<file path="src/rtl/rc_pwm_gen.sv">
`default_nettype none
// ============================================================================
// Module      : rc_pwm_gen
// Description : Multi-channel RC/servo pulse generator with frame-aligned
//               double-buffered widths and a frame watchdog failsafe.
// Revision    : 1.0 - initial release
// ============================================================================
module rc_pwm_gen #(
    parameter int CHANNELS       = 6,
    parameter int LEN            = 17,
    parameter int CLK_DIV        = 50,
    parameter int FRAME_US       = 20000,
    parameter int TIMEOUT_FRAMES = 25
) (
    input  logic                clk,
    input  logic                rst_n,
    input  logic [23:0]         in_data,
    input  logic                in_wr,
    output logic [CHANNELS-1:0] rc_out,
    output logic                frame_stb,
    output logic                timeout
);

    localparam int c_div_w = (CLK_DIV > 1) ? $clog2(CLK_DIV) : 1;
    localparam int c_fc_w  = (FRAME_US > 1) ? $clog2(FRAME_US) : 1;

    localparam logic [c_div_w-1:0] c_div_last = c_div_w'(CLK_DIV - 1);
    localparam logic [c_fc_w-1:0]  c_fc_last  = c_fc_w'(FRAME_US - 1);
    localparam logic [LEN-1:0]     c_max_w    = LEN'(FRAME_US - 1);

    logic [c_div_w-1:0]  div_q, div_d;
    logic [c_fc_w-1:0]   fc_q, fc_d;
    logic                frame_stb_q;
    logic [CHANNELS-1:0] enable_q;
    logic [CHANNELS-1:0] rc_out_q, rc_out_d;
    logic [LEN-1:0]      shadow_q [CHANNELS];
    logic [LEN-1:0]      active_q [CHANNELS];

    logic                tick;
    logic                boundary;
    logic                trip;
    logic                timeout_q;
    logic [2:0]          idx;
    logic                hdr_ok;
    logic                ch_wr;
    logic                en_wr;
    logic                valid_wr;
    logic [LEN-1:0]      wr_width;
    logic [LEN-1:0]      fc_ext;

    assign tick     = (div_q == c_div_last);
    assign boundary = tick && (fc_q == c_fc_last);

    assign idx      = in_data[19:17];
    assign hdr_ok   = (in_data[23:20] == 4'd0);
    assign en_wr    = in_wr && hdr_ok && (idx == 3'd7);
    assign ch_wr    = in_wr && hdr_ok && (idx != 3'd7) && (32'(idx) < CHANNELS);
    assign valid_wr = en_wr || ch_wr;

    // Clamp keeps at least one low tick in every frame.
    assign wr_width = (in_data[LEN-1:0] > c_max_w) ? c_max_w : in_data[LEN-1:0];
    assign fc_ext   = LEN'(fc_q);

    always_comb begin
        div_d    = tick ? '0 : div_q + 1'b1;
        fc_d     = fc_q;
        rc_out_d = '0;
        if (tick) begin
            fc_d = (fc_q == c_fc_last) ? '0 : fc_q + 1'b1;
        end
        for (int i = 0; i < CHANNELS; i++) begin
            rc_out_d[i] = enable_q[i] && (fc_ext < active_q[i]);
        end
    end

    generate
        if (TIMEOUT_FRAMES > 0) begin : g_wd
            localparam int c_wd_w = $clog2(TIMEOUT_FRAMES + 1);
            localparam logic [c_wd_w-1:0] c_wd_max = c_wd_w'(TIMEOUT_FRAMES);

            logic [c_wd_w-1:0] wd_q;
            logic [c_wd_w-1:0] wd_inc;

            assign wd_inc = (wd_q == c_wd_max) ? wd_q : wd_q + 1'b1;
            // A write in the boundary cycle wins over the watchdog.
            assign trip   = boundary && !valid_wr && (wd_inc == c_wd_max);

            always_ff @(posedge clk or negedge rst_n) begin
                if (!rst_n) begin
                    wd_q      <= '0;
                    timeout_q <= 1'b0;
                end else begin
                    if (valid_wr) begin
                        wd_q      <= '0;
                        timeout_q <= 1'b0;
                    end else if (boundary) begin
                        wd_q <= wd_inc;
                        if (trip) begin
                            timeout_q <= 1'b1;
                        end
                    end
                end
            end
        end else begin : g_no_wd
            assign trip      = 1'b0;
            assign timeout_q = 1'b0;
        end
    endgenerate

    always_ff @(posedge clk or negedge rst_n) begin
        if (!rst_n) begin
            div_q       <= '0;
            fc_q        <= '0;
            frame_stb_q <= 1'b0;
            enable_q    <= '0;
            rc_out_q    <= '0;
            for (int i = 0; i < CHANNELS; i++) begin
                shadow_q[i] <= '0;
                active_q[i] <= '0;
            end
        end else begin
            div_q       <= div_d;
            fc_q        <= fc_d;
            frame_stb_q <= boundary;
            rc_out_q    <= rc_out_d;
            if (en_wr) begin
                enable_q <= in_data[CHANNELS-1:0];
            end
            for (int i = 0; i < CHANNELS; i++) begin
                if (ch_wr && (idx == 3'(i))) begin
                    shadow_q[i] <= wr_width;
                end
                if (boundary) begin
                    active_q[i] <= trip ? '0 : shadow_q[i];
                end
            end
        end
    end

    assign rc_out    = rc_out_q;
    assign frame_stb = frame_stb_q;
    assign timeout   = timeout_q;

endmodule
`default_nettype wire

</file>
<file path="config.mk">
export PLATFORM = ihp-sg13g2
export DESIGN_NAME = rc_pwm_gen
export DESIGN_NICKNAME = d
export VERILOG_FILES = /design/src/rtl/rc_pwm_gen.sv
export SDC_FILE = /design/constraint.sdc
export NUM_CORES = 1
export LEC_CHECK = 0
export ABC_AREA = 1
export BUFFER_PORTS_ARGS = -buffer_cell sg13g2_buf_2
export CAP_MARGIN = 0
export CORE_ASPECT_RATIO = 1.1
export CORE_MARGIN = 35
export CORE_UTILIZATION = 55
export DETAILED_ROUTE_END_ITERATION = 10
export PLACE_DENSITY = 0.83
export SKIP_LAST_GASP = 1
export SYNTH_ARGS = -nofsm -noshare
export SYNTH_HDL_FRONTEND = slang
export SYNTH_SLANG_ARGS = --single-unit
</file>
<file path="constraint.sdc">
create_clock -name clk -period 4.5 [get_ports clk]
set_clock_uncertainty 0.2 [all_clocks]
set_input_delay 0.9 -clock clk [delete_from_list [all_inputs] [get_ports clk]]
set_output_delay 0.9 -clock clk [all_outputs]
set_load 0.02 [all_outputs]
</file>
==> impl_summary.txt, run 1 <==
----------------------------------------------------
[Status]
  Status ... complete, no violations

[Synthesis]
  Distinct cell type count of the synthesized netlist ... 31
  Register area share after synthesis ... a little under three fifths
  Top-area cell type share of the netlist area ... between 50% and 60%
  Leading area contributor after synthesis ... dfrbpq_1
  Cell area after synthesis ... ~0.019 sq mm
  Leading post-synthesis cells by instance count ... nor2_1 (237), dfrbpq_1 (220), nand2_1 (155)
  Main area contributors after synthesis ... dfrbpq_1 (57%), nor2_1 (9.2%), a21oi_1 (6.8%)
  Synth Area per Inst ... 16.5 sq um
  Synth warnings ... 1
  Net count after synthesis ... about 1200
  Register bit total from synthesis ... 220
  Post-Synthesis Cells ... roughly 1100
  Most common cell in the netlist ... nor2_1
  Dominant synthesized flop cell ... dfrbpq_1

[Critical path]
  Crit path buf inv count ... 3
  Setup Crit Path Kind ... input pin to register
  Sort of element at the start of the critical path ... input pin
  Worst-path cell with the longest stage delay ... nor3_1
  Max stage delay on crit path ... 0.70 ns
  Cell family contributing the most delay on the critical path ... simple AND/OR/NAND/NOR gates
  CP max FO ... 8
  Nature of the critical path endpoint ... register
  Worst R2R Setup Slack ... ~1.9 ns
  Top cell by count, worst path ... nor3_1
  Ordered cell list for the critical path ... buf_2 -> nor3_1 -> nand3b_1 -> nor2_1 -> inv_1 -> nor3_1 -> buf_1 -> mux2_1
  Data arrival time at the worst-slack endpoint ... 2.68 ns
  Worst EP required ... between 4 and 5 ns

[Placed design]
  Port buffer count ... 34
  Cell total after placement ... between 1000 and 1500
  Final weighted congestion in routability-driven placement ... between 0.5 and 0.6
  HPWL reported at the end of detailed placement ... about 28000 um

[Clock tree]
  TritonCTS clock tree ... done
  Cts-stage hold buffer count ... 0
  Source-to-sink clock delay at the later pin of the worst-skew pair ... roughly 0.30 ns
  Depth of the CTS H-tree ... 2
  Quantity of gates resized following cts ... 0
  Number of sinks on the clock net ... between 200 and 250
  Number of post-CTS setup repair buffers ... 0
  Number of buffers added by the clock tree synthesis step ... 33
  Reg clk slew, reported paths ... roughly 0.03 ns
  Clock Root Buffer ... buf_8
  Maximum buffer depth of the clock tree ... 3

[Final layout]
  Fraction of final layout cells sized beyond drive strength 1 ... 6.22%
  Final core utilization ... a little over three fifths
  Finished Layout Cells ... between 1000 and 1500
  # fillers ... 1547
  Area growth, synth to finish ... 10.3%
  Final layout net count ... around 1300
  Number of diodes added for antenna fixing ... 0

[Route]
  Detailed router's first-iteration violation count ... between 400 and 500
  Routed Antenna Nets ... 0
  Via count ... 8380
  Post-route DRC violation count ... 0
  Drt first pass iters ... 4
  Total length of routed wires ... between 30000 and 40000 um
  Final routed wire length divided by cell count ... 28.8 um
  Routed vias/inst ... 6.68

[STA]
  Top achievable clock speed ... approximately 370 MHz
  Transition time of the tightest slew-check pin ... 0.915 ns
  Max-slew violations ... 0
  Setup repair after global routing missed its margin ... false
  Pins over their fanout limit ... 0
  Final min period ... 2.71 ns
  Final cycle utilization of the critical path ... between 60% and 70%
  Total negative slack ... 0 ns
  Setup violations, final ... 0
  Worst slew margin ... 63.5%
  Final-report hold violation count ... 0

[Floorplanning]
  Chip Height ... 264 um
  Number of top-level pins ... 35
  Initial cell density of the core ... roughly 57%
  Die span in x ... ~250 um
  Tapcell count ... 0
  Row count ... 50
  Die ar. ... between 0.06 and 0.07 sq mm
  Core area ... around 0.033 sq mm

[Power and ir drop]
  Peak ir drop on the vdd network ... 5.27 mV
  Leakage dissipation ... between 900 and 1000 nW
  Power Density ... ~210 mW/mm^2

[GRT]
  Vias in the first global route ... slightly above 8000
  Antenna violations before repair ... 0
  Maximum number of pins on one net before global-route repair ... 9
  Overall fraction of global-route tracks in use ... 7.20%
  Wire length of the first global-routing pass ... around 56000 um
  Leftover overflow at the end of global routing ... 0

[Worst hold path]
  Type of the worst min-delay path ... register to register

[Run]
  Max-capacitance violation count ... 0

----------------------------------------------------
-- area by class of cell --
| class | instances | area (sq um) | area share [%] |
|---|---|---|---|
| Sequential cell | 220 | 10800 | 52.0 |
| Multi-Input combinational cell | 744 | 6820 | 32.9 |
| Inverter | 116 | 640 | 3.09 |
| Clock buffer | 33 | 1390 | 6.70 |
| Clock inverter | 1 | 10.9 | 0.0525 |
| Timing Repair Buffer | 141 | 1090 | 5.24 |
-- layer usage --
layer	share of wire, %	GRT usage [%]	vias to the layer above	wire [um]
Metal1	-	-	4140	-
Metal3	44	11.2	313	16000
Metal4	5.4	0.344	0	1940
Metal2	50	18.0	3927	18200
Metal5	0	0	-	0
-- metrics by stage --
stage / total power [W] / instance area, sq um / worst slack [ns] / hold slack [ns]
6_report: 0.00437 / 20700 / 1.79 / 0.0762
5_1_grt: 0.00445 / 20700 / 1.62 / 0.0875
3_5_place_dp: 0.00287 / 19300 / 1.52 / 0.0711
2_1_floorplan: 0.00279 / 18800 / 2.39 / 0.0466
3_3_place_gp: 0.00286 / 19300 / 1.64 / 0.0582
4_1_cts: 0.00437 / 20700 / 1.81 / 0.0795
-- worst register-to-register path, stage by stage (launching register included) --
cell and delay [ns]:
dfrbpq_1 0.20, inv_2 0.05, nand2_2 0.04, nor2_1 0.07, nand2_2 0.11, nor2_1 0.23
inv_1 0.07, nor2_1 0.33, nand3_1 0.15, inv_1 0.20, buf_1 0.23, buf_1 0.18
buf_1 0.16, buf_1 0.20, nor2_1 0.08
-- layout by cell type (no fill, tap or decap), types with 2 or more instances in the layout --
master,n
nand2_2,3
nor3_1,21
inv_4,2
a21oi_1,141
buf_16,28
buf_1,107
a22oi_1,54
nand2_1,155
nor2b_1,6
nor3_2,2
nand3_1,9
dfrbpq_1,220
inv_1,113
mux2_1,61
nor2_1,237
buf_2,34
inv_2,2
o21ai_1,19
nand2b_1,5
and3_1,5
xnor2_1,10
buf_8,5
nand4_1,3
nor4_1,6
-- state kept, by name, summed over array words and instances, names as in the netlist --
| name | flops |
|---|---|
| div_q | 6 |
| timeout | 1 |
| active_q | 90 |
| shadow_q | 90 |
| enable_q | 6 |
| g_wd.wd_q | 5 |
| rc_out | 6 |
| fc_q | 15 |
| frame_stb | 1 |
-- report_power, final --
group | internal (W) | total [W] | switching [W]
Combinational | 0.0000567 | 0.000125 | 0.0000685
Sequential | 0.00268 | 0.00272 | 0.0000461
Clock | 0.000982 | 0.00153 | 0.000542
Total | 0.00372 | 0.00437 | 0.000657
-- cells by family after synthesis --
| family | synth area share, % |
|---|---|
| flip-flops | 57.4 |
| AO/OA/AOI/OAI | 11.0 |
| AND/OR/NAND/NOR | 18.6 |
| buffers and inverters | 6.29 |
| XOR/XNOR | 0.773 |
| multiplexers | 5.89 |
-- final timing paths --
path                                end  depth (start not counted)        start
max in group asynchronous  shadow_q[70]                          6        rst_n
hold reg to reg                div_q[0]                          1     div_q[0]
hold / removal                 div_q[0]                          1     div_q[0]
setup / recovery           shadow_q[69]                          8  in_data[22]
setup reg to reg            active_q[7]                         14     div_q[3]
min in group asynchronous  shadow_q[79]                          1        rst_n
No activity file was read; power rests on OpenSTA's default activity.
==> inputs of run 2 (changes only) <==
--- a/config.mk
+++ b/config.mk
@@ -10,9 +10,9 @@
 export CAP_MARGIN = 0
 export CORE_ASPECT_RATIO = 1.1
 export CORE_MARGIN = 35
-export CORE_UTILIZATION = 55
+export CORE_UTILIZATION = 54
 export DETAILED_ROUTE_END_ITERATION = 10
-export PLACE_DENSITY = 0.83
+export PLACE_DENSITY = 0.84
 export SKIP_LAST_GASP = 1
 export SYNTH_ARGS = -nofsm -noshare
 export SYNTH_HDL_FRONTEND = slang
==> constraint.sdc (replaced) <==
create_clock -name clk -period 2.46 [get_ports clk]
set_clock_uncertainty 0.2 [all_clocks]
set_input_delay 0.492 -clock clk [delete_from_list [all_inputs] [get_ports clk]]
set_output_delay 0.492 -clock clk [all_outputs]
set_load 0.02 [all_outputs]
==> impl_summary.txt, run 2 (same netlist as run 1, synthesis figures left out) <==
----------------------------------------------------
[Critical path]
  Worst EP required ... 2.42 ns
  Max stage delay on crit path ... roughly 0.2 ns
  Origin of the critical flop-to-flop path ... div_q[3]
  Nature of the critical path endpoint ... register
  Worst R2R Setup Slack ... 0.36 ns
  Crit path buf inv count ... 6
  Cell family contributing the most delay on the critical path ... buffers and inverters
  Setup Crit Path Kind ... register to register
  Count of cells along the worst register-to-register path ... 13
  Top cell by count, worst path ... nor2_1
  CP max FO ... 8
  Worst-path cell with the longest stage delay ... dfrbpq_1
  Endpoint of the most critical register-to-register path ... active_q[35]
  Ordered cell list for the critical path ... inv_2 -> nand2_2 -> nor2_1 -> nand2_2 -> nor2_1 -> inv_1 -> nor2_1 -> buf_2 -> buf_2 -> buf_1 -> buf_1 -> nand2_1 -> a21oi_1
  Sort of element at the start of the critical path ... register
  Data arrival time at the worst-slack endpoint ... about 2.1 ns

[Floorplanning]
  Number of top-level pins ... 35
  Initial cell density of the core ... 54.8%
  Die span in x ... between 200 and 250 um
  Row count ... 51
  Die ar. ... approximately 0.066 sq mm
  Core area ... 0.0342 sq mm
  Tapcell count ... 0
  Chip Height ... between 200 and 300 um

[Route]
  Routed Antenna Nets ... 0
  Total length of routed wires ... approximately 37000 um
  Drt first pass iters ... 5
  Detail Route Metal3 WL ... between 15000 and 20000 um
  Detailed router's first-iteration violation count ... 605
  Via count ... 8383
  Post-route DRC violation count ... 0
  Post-route Metal2 wirelength ... between 15000 and 20000 um
  Routed wire length on Metal4 ... a little over 2000 um
  Highest routed metal layer ... Metal5
  Final routed wire length divided by cell count ... 28.5 um
  Routed vias/inst ... around 6.5

[Clock tree]
  Quantity of gates resized following cts ... 0
  Number of sinks on the clock net ... between 200 and 250
  Reg clk slew, reported paths ... ~0.030 ns
  Number of post-CTS setup repair buffers ... 0
  Number of buffers added by the clock tree synthesis step ... 33
  Source-to-sink clock delay at the later pin of the worst-skew pair ... approximately 0.3 ns
  Depth of the CTS H-tree ... 2
  Cts-stage hold buffer count ... 0
  Maximum buffer depth of the clock tree ... 3
  TritonCTS clock tree ... done
  Clock Root Buffer ... buf_8

[Run]
  Max-capacitance violation count ... 0

[Final layout]
  Most frequent cells in the layout ... nor2_1 (237), dfrbpq_1 (220), nand2_1 (155)
  Final layout net count ... around 1300
  Largest registers ranked by flip-flop count ... active_q: 90 flops, shadow_q: 90 flops, fc_q: 15 flops
  Finished Layout Cells ... approximately 1300
  Area growth, synth to finish ... 11.9%
  Fraction of final layout cells sized beyond drive strength 1 ... 7.19%
  Most frequent standard cell in the layout excluding fill and tap cells ... nor2_1
  Number of diodes added for antenna fixing ... 0

[STA]
  Final min period ... between 2 and 2.5 ns
  Setup violations, final ... 0
  Total negative slack ... 0 ns
  Max-slew violations ... 0
  Top achievable clock speed ... 476 MHz
  Worst slew margin ... 85.2%
  Setup repair after global routing missed its margin ... false
  Final cycle utilization of the critical path ... a little under nine tenths
  Final-report hold violation count ... 0
  Pins over their fanout limit ... 0
  Transition time of the tightest slew-check pin ... about 0.37 ns

[Worst hold path]
  Type of the worst min-delay path ... register to register
  Worst hold path stage count ... 1
  Launch point of the worst hold path ... div_q[0]
  Hold endpoint ... div_q[0]

[Power and ir drop]
  Leakage dissipation ... approximately 980 nW
  Peak ir drop on the vdd network ... about 7.6 mV
  Power Density ... about 380 mW/mm^2

[Placed design]
  HPWL reported at the end of detailed placement ... between 20000 and 30000 um
  Final weighted congestion in routability-driven placement ... between 0.5 and 0.6
  Port buffer count ... 34
  Cell total after placement ... between 1000 and 1500

[GRT]
  Leftover overflow at the end of global routing ... 0
  Antenna violations before repair ... 1
  Overall fraction of global-route tracks in use ... 7.21%
  Wire length of the first global-routing pass ... about 57000 um
  Maximum number of pins on one net before global-route repair ... 9
  Vias in the first global route ... 8292

[Status]
  Status ... complete, no violations

----------------------------------------------------
-- run 2: changes by cell type in the layout (fill, tap and decap cells not counted) --
| cell | previous run | this run |
|---|---|---|
| buf_1 | 107 | 118 |
| buf_2 | 34 | 41 |
| buf_4 | 0 | 2 |
| buf_8 | 5 | 10 |
-- run 2: worst reg2reg max path, stage by stage, from the launching register on --
cell and delay [ns]:
dfrbpq_1 0.20, inv_2 0.05, nand2_2 0.05, nor2_1 0.08, nand2_2 0.11, nor2_1 0.19, inv_1 0.10, nor2_1 0.17
buf_2 0.19, buf_2 0.12, buf_1 0.13, buf_1 0.18, nand2_1 0.11, a21oi_1 0.10
-- run 2: layout make-up --
class	instances	area (sq um)
clock buffers	33	1390
clock inverters	1	10.9
fillers	1629	13200
inverters	116	640
multi-input cells	744	6820
flip-flops and latches	220	10800
repair buffers	166	1380
-- run 2: how the worst max path moves through the flow --
| stage | start | end | slack, ns | cells after the start |
|---|---|---|---|---|
| final | div_q[3] | active_q[35] | 0.36 | 13 |
| after global routing | div_q[3] | active_q[35] | 0.18 | 13 |
| after CTS | div_q[3] | active_q[35] | 0.34 | 13 |
| after detailed placement | in_data[22] | active_q[34] | 0.26 | 10 |
| after global placement | in_data[22] | active_q[87] | 0.34 | 10 |
| after floorplan | in_data[22] | shadow_q[56] | 0.75 | 8 |
-- run 2: metal layers --
| metal | up-vias | global-route usage (%) |
|---|---|---|
| Metal1 | 4193 | - |
| Metal2 | 3865 | 18.7 |
| Metal3 | 323 | 10.7 |
| Metal4 | 2 | 0.348 |
| Metal5 | - | 0 |
-- run 2: power breakdown --
part / switching (W) / internal [W]
Clock: 0.000983 / 0.00180
Combinational: 0.000128 / 0.000108
Sequential: 0.0000830 / 0.00490
-- run 2: through the flow --
| step | utilization (%) | total power, W | worst slack, ns | area (sq um) | hold WS, ns |
|---|---|---|---|---|---|
| after floorplan | - | 0.00510 | 0.754 | 18800 | 0.0466 |
| after global placement | 57.3 | 0.00523 | 0.337 | 19600 | 0.0619 |
| after detailed placement | 57.3 | 0.00525 | 0.260 | 19600 | 0.0654 |
| after CTS | 61.4 | 0.00799 | 0.341 | 21000 | 0.0737 |
| after global routing | 61.4 | 0.00814 | 0.177 | 21000 | 0.0820 |
| final | 61.4 | 0.00800 | 0.357 | 21000 | 0.0734 |
==> inputs of run 3 (changes only) <==
--- a/config.mk
+++ b/config.mk
@@ -10,9 +10,10 @@
 export CAP_MARGIN = 0
 export CORE_ASPECT_RATIO = 1.1
 export CORE_MARGIN = 35
-export CORE_UTILIZATION = 54
+export CORE_UTILIZATION = 55
+export CTS_CLUSTER_DIAMETER = 60
 export DETAILED_ROUTE_END_ITERATION = 10
-export PLACE_DENSITY = 0.84
+export PLACE_DENSITY = 0.83
 export SKIP_LAST_GASP = 1
 export SYNTH_ARGS = -nofsm -noshare
 export SYNTH_HDL_FRONTEND = slang
==> constraint.sdc (replaced) <==
create_clock -name clk -period 2.4 [get_ports clk]
set_clock_uncertainty 0.2 [all_clocks]
set_input_delay 0.48 -clock clk [delete_from_list [all_inputs] [get_ports clk]]
set_output_delay 0.48 -clock clk [all_outputs]
set_load 0.02 [all_outputs]
==> impl_summary.txt, run 3 (same netlist as run 1, synthesis figures left out) <==
----------------------------------------------------
[Status]
  Status ... complete, no violations

[Power and ir drop]
  Power Density ... about 390 mW/mm^2
  Leakage dissipation ... between 900 and 1000 nW
  Peak ir drop on the vdd network ... between 10 and 15 mV
  Total chip power ... between 0.008 and 0.009 W

[Clock tree]
  Number of post-CTS setup repair buffers ... 0
  Source-to-sink clock delay at the later pin of the worst-skew pair ... between 0.2 and 0.3 ns
  Cts-stage hold buffer count ... 0
  Clock Root Buffer ... buf_8
  Maximum buffer depth of the clock tree ... 3
  Depth of the CTS H-tree ... 2
  Number of buffers added by the clock tree synthesis step ... 33
  Quantity of gates resized following cts ... 0
  Number of sinks on the clock net ... 220
  Reg clk slew, reported paths ... around 0.03 ns
  TritonCTS clock tree ... done

[Critical path]
  Worst EP required ... 2.37 ns
  Max stage delay on crit path ... 0.24 ns
  Ordered cell list for the critical path ... nand2_1 -> nor2_2 -> inv_1 -> nor2_1 -> inv_1 -> nor2_1 -> buf_1 -> buf_1 -> buf_1 -> buf_1 -> nor2_1 -> a21oi_1 -> nor2_1
  Setup Crit Path Kind ... register to register
  Worst-path cell with the longest stage delay ... dfrbpq_1
  Cell family contributing the most delay on the critical path ... buffers and inverters
  Nature of the critical path endpoint ... register
  Crit path buf inv count ... 6
  Sort of element at the start of the critical path ... register
  CP max FO ... 8
  Data arrival time at the worst-slack endpoint ... ~2.1 ns

[Final layout]
  Most frequent cells in the layout ... nor2_1 (237), dfrbpq_1 (220), nand2_1 (155)
  Most frequent standard cell in the layout excluding fill and tap cells ... nor2_1
  Number of diodes added for antenna fixing ... 0
  Area growth, synth to finish ... 11.7%
  # fillers ... 1567
  Final layout net count ... ~1300
  Finished Layout Cells ... ~1300
  Fraction of final layout cells sized beyond drive strength 1 ... roughly 7.1%
  Largest registers ranked by flip-flop count ... active_q: 90 flops, shadow_q: 90 flops, fc_q: 15 flops

[GRT]
  Leftover overflow at the end of global routing ... 0
  Wire length of the first global-routing pass ... approximately 57000 um
  Vias in the first global route ... ~8200
  Maximum number of pins on one net before global-route repair ... 9
  Overall fraction of global-route tracks in use ... 7.30%
  Antenna violations before repair ... 0
  Global routing Metal4 resource utilization ... less than 1%
  Busiest layer in global routing ... Metal2
  Metal3 routing resource usage after global routing ... between 10 and 15%
  Routing usage on Metal2 ... a little under a fifth

[Route]
  Drt first pass iters ... 5
  Via count ... ~8400
  Routed vias/inst ... 6.58
  Total length of routed wires ... between 30000 and 40000 um
  Routed Antenna Nets ... 0
  Final routed wire length divided by cell count ... 28.5 um
  Post-route DRC violation count ... 0
  Detailed router's first-iteration violation count ... 602

[STA]
  Setup violations, final ... 0
  Total negative slack ... 0 ns
  Max-slew violations ... 0
  Final min period ... around 2.1 ns
  Final cycle utilization of the critical path ... between 80% and 90%
  Setup repair after global routing missed its margin ... false
  Final-report hold violation count ... 0
  Top achievable clock speed ... about 480 MHz
  Pins over their fanout limit ... 0
  Worst slew margin ... 83.0%
  Transition time of the tightest slew-check pin ... roughly 0.43 ns

[Worst hold path]
  Type of the worst min-delay path ... register to register

[Floorplanning]
  Initial cell density of the core ... between 50% and 60%
  Core area ... about 0.033 sq mm
  Tapcell count ... 0
  Die ar. ... roughly 0.065 sq mm
  Chip Height ... 264 um
  Die span in x ... 246 um
  Row count ... 50
  Number of top-level pins ... 35

[Placed design]
  Cell total after placement ... roughly 1200
  Final weighted congestion in routability-driven placement ... 0.512
  Port buffer count ... 34
  HPWL reported at the end of detailed placement ... roughly 28000 um

[Run]
  Max-capacitance violation count ... 0

----------------------------------------------------
run 3: changes by cell type in the layout (fill, tap and decap cells not counted), sizes merged:
cell	change
buf	-4
run 3: area by class of cell:
class                           count  area (sq um)  area share, %
Inverter                          116           640           3.05
Clock inverter                      1          5.44         0.0260
Clock buffer                       34          1410           6.73
Sequential cell                   220         10800           51.4
Timing Repair Buffer              161          1310           6.26
Multi-Input combinational cell    744          6820           32.5
run 3: layer usage:
| metal | up-vias | routed length (um) |
|---|---|---|
| Metal1 | 4184 | - |
| Metal2 | 3911 | 18900 |
| Metal3 | 298 | 15800 |
| Metal4 | 2 | 1690 |
| Metal5 | - | 21 |
run 3: path summary, 6_finish.rpt:
check | startpoint | endpoint | slack (ns) | cells after the start
worst max-delay path | fc_q[0] | active_q[43] | 0.31 | 13
worst min-delay path | div_q[0] | div_q[0] | 0.07 | 1
worst max register to register | fc_q[0] | active_q[43] | 0.31 | 13
worst min register to register | div_q[0] | div_q[0] | 0.07 | 1
max in group asynchronous | rst_n | fc_q[4] | 0.97 | 4
min in group asynchronous | rst_n | fc_q[12] | 0.24 | 1
run 3: report_power, final:
group	total, W	switching (W)	internal, W
logic	0.000241	0.000130	0.000110
registers	0.00510	0.0000834	0.00502
clock network	0.00286	0.000993	0.00187
total	0.00821	0.00121	0.00700
run 3: metrics by stage:
| stage | hold slack, ns | util (%) | cell area (sq um) | setup slack, ns |
|---|---|---|---|---|
| 2_1_floorplan | 0.0466 | - | 18800 | 0.706 |
| 3_3_place_gp | 0.0610 | 58.9 | 19600 | 0.324 |
| 3_5_place_dp | 0.0687 | 58.9 | 19600 | 0.260 |
| 4_1_cts | 0.0770 | 63.1 | 21000 | 0.335 |
| 5_1_grt | 0.0956 | 63.1 | 21000 | 0.0860 |
| 6_report | 0.0721 | 63.1 | 21000 | 0.307 |
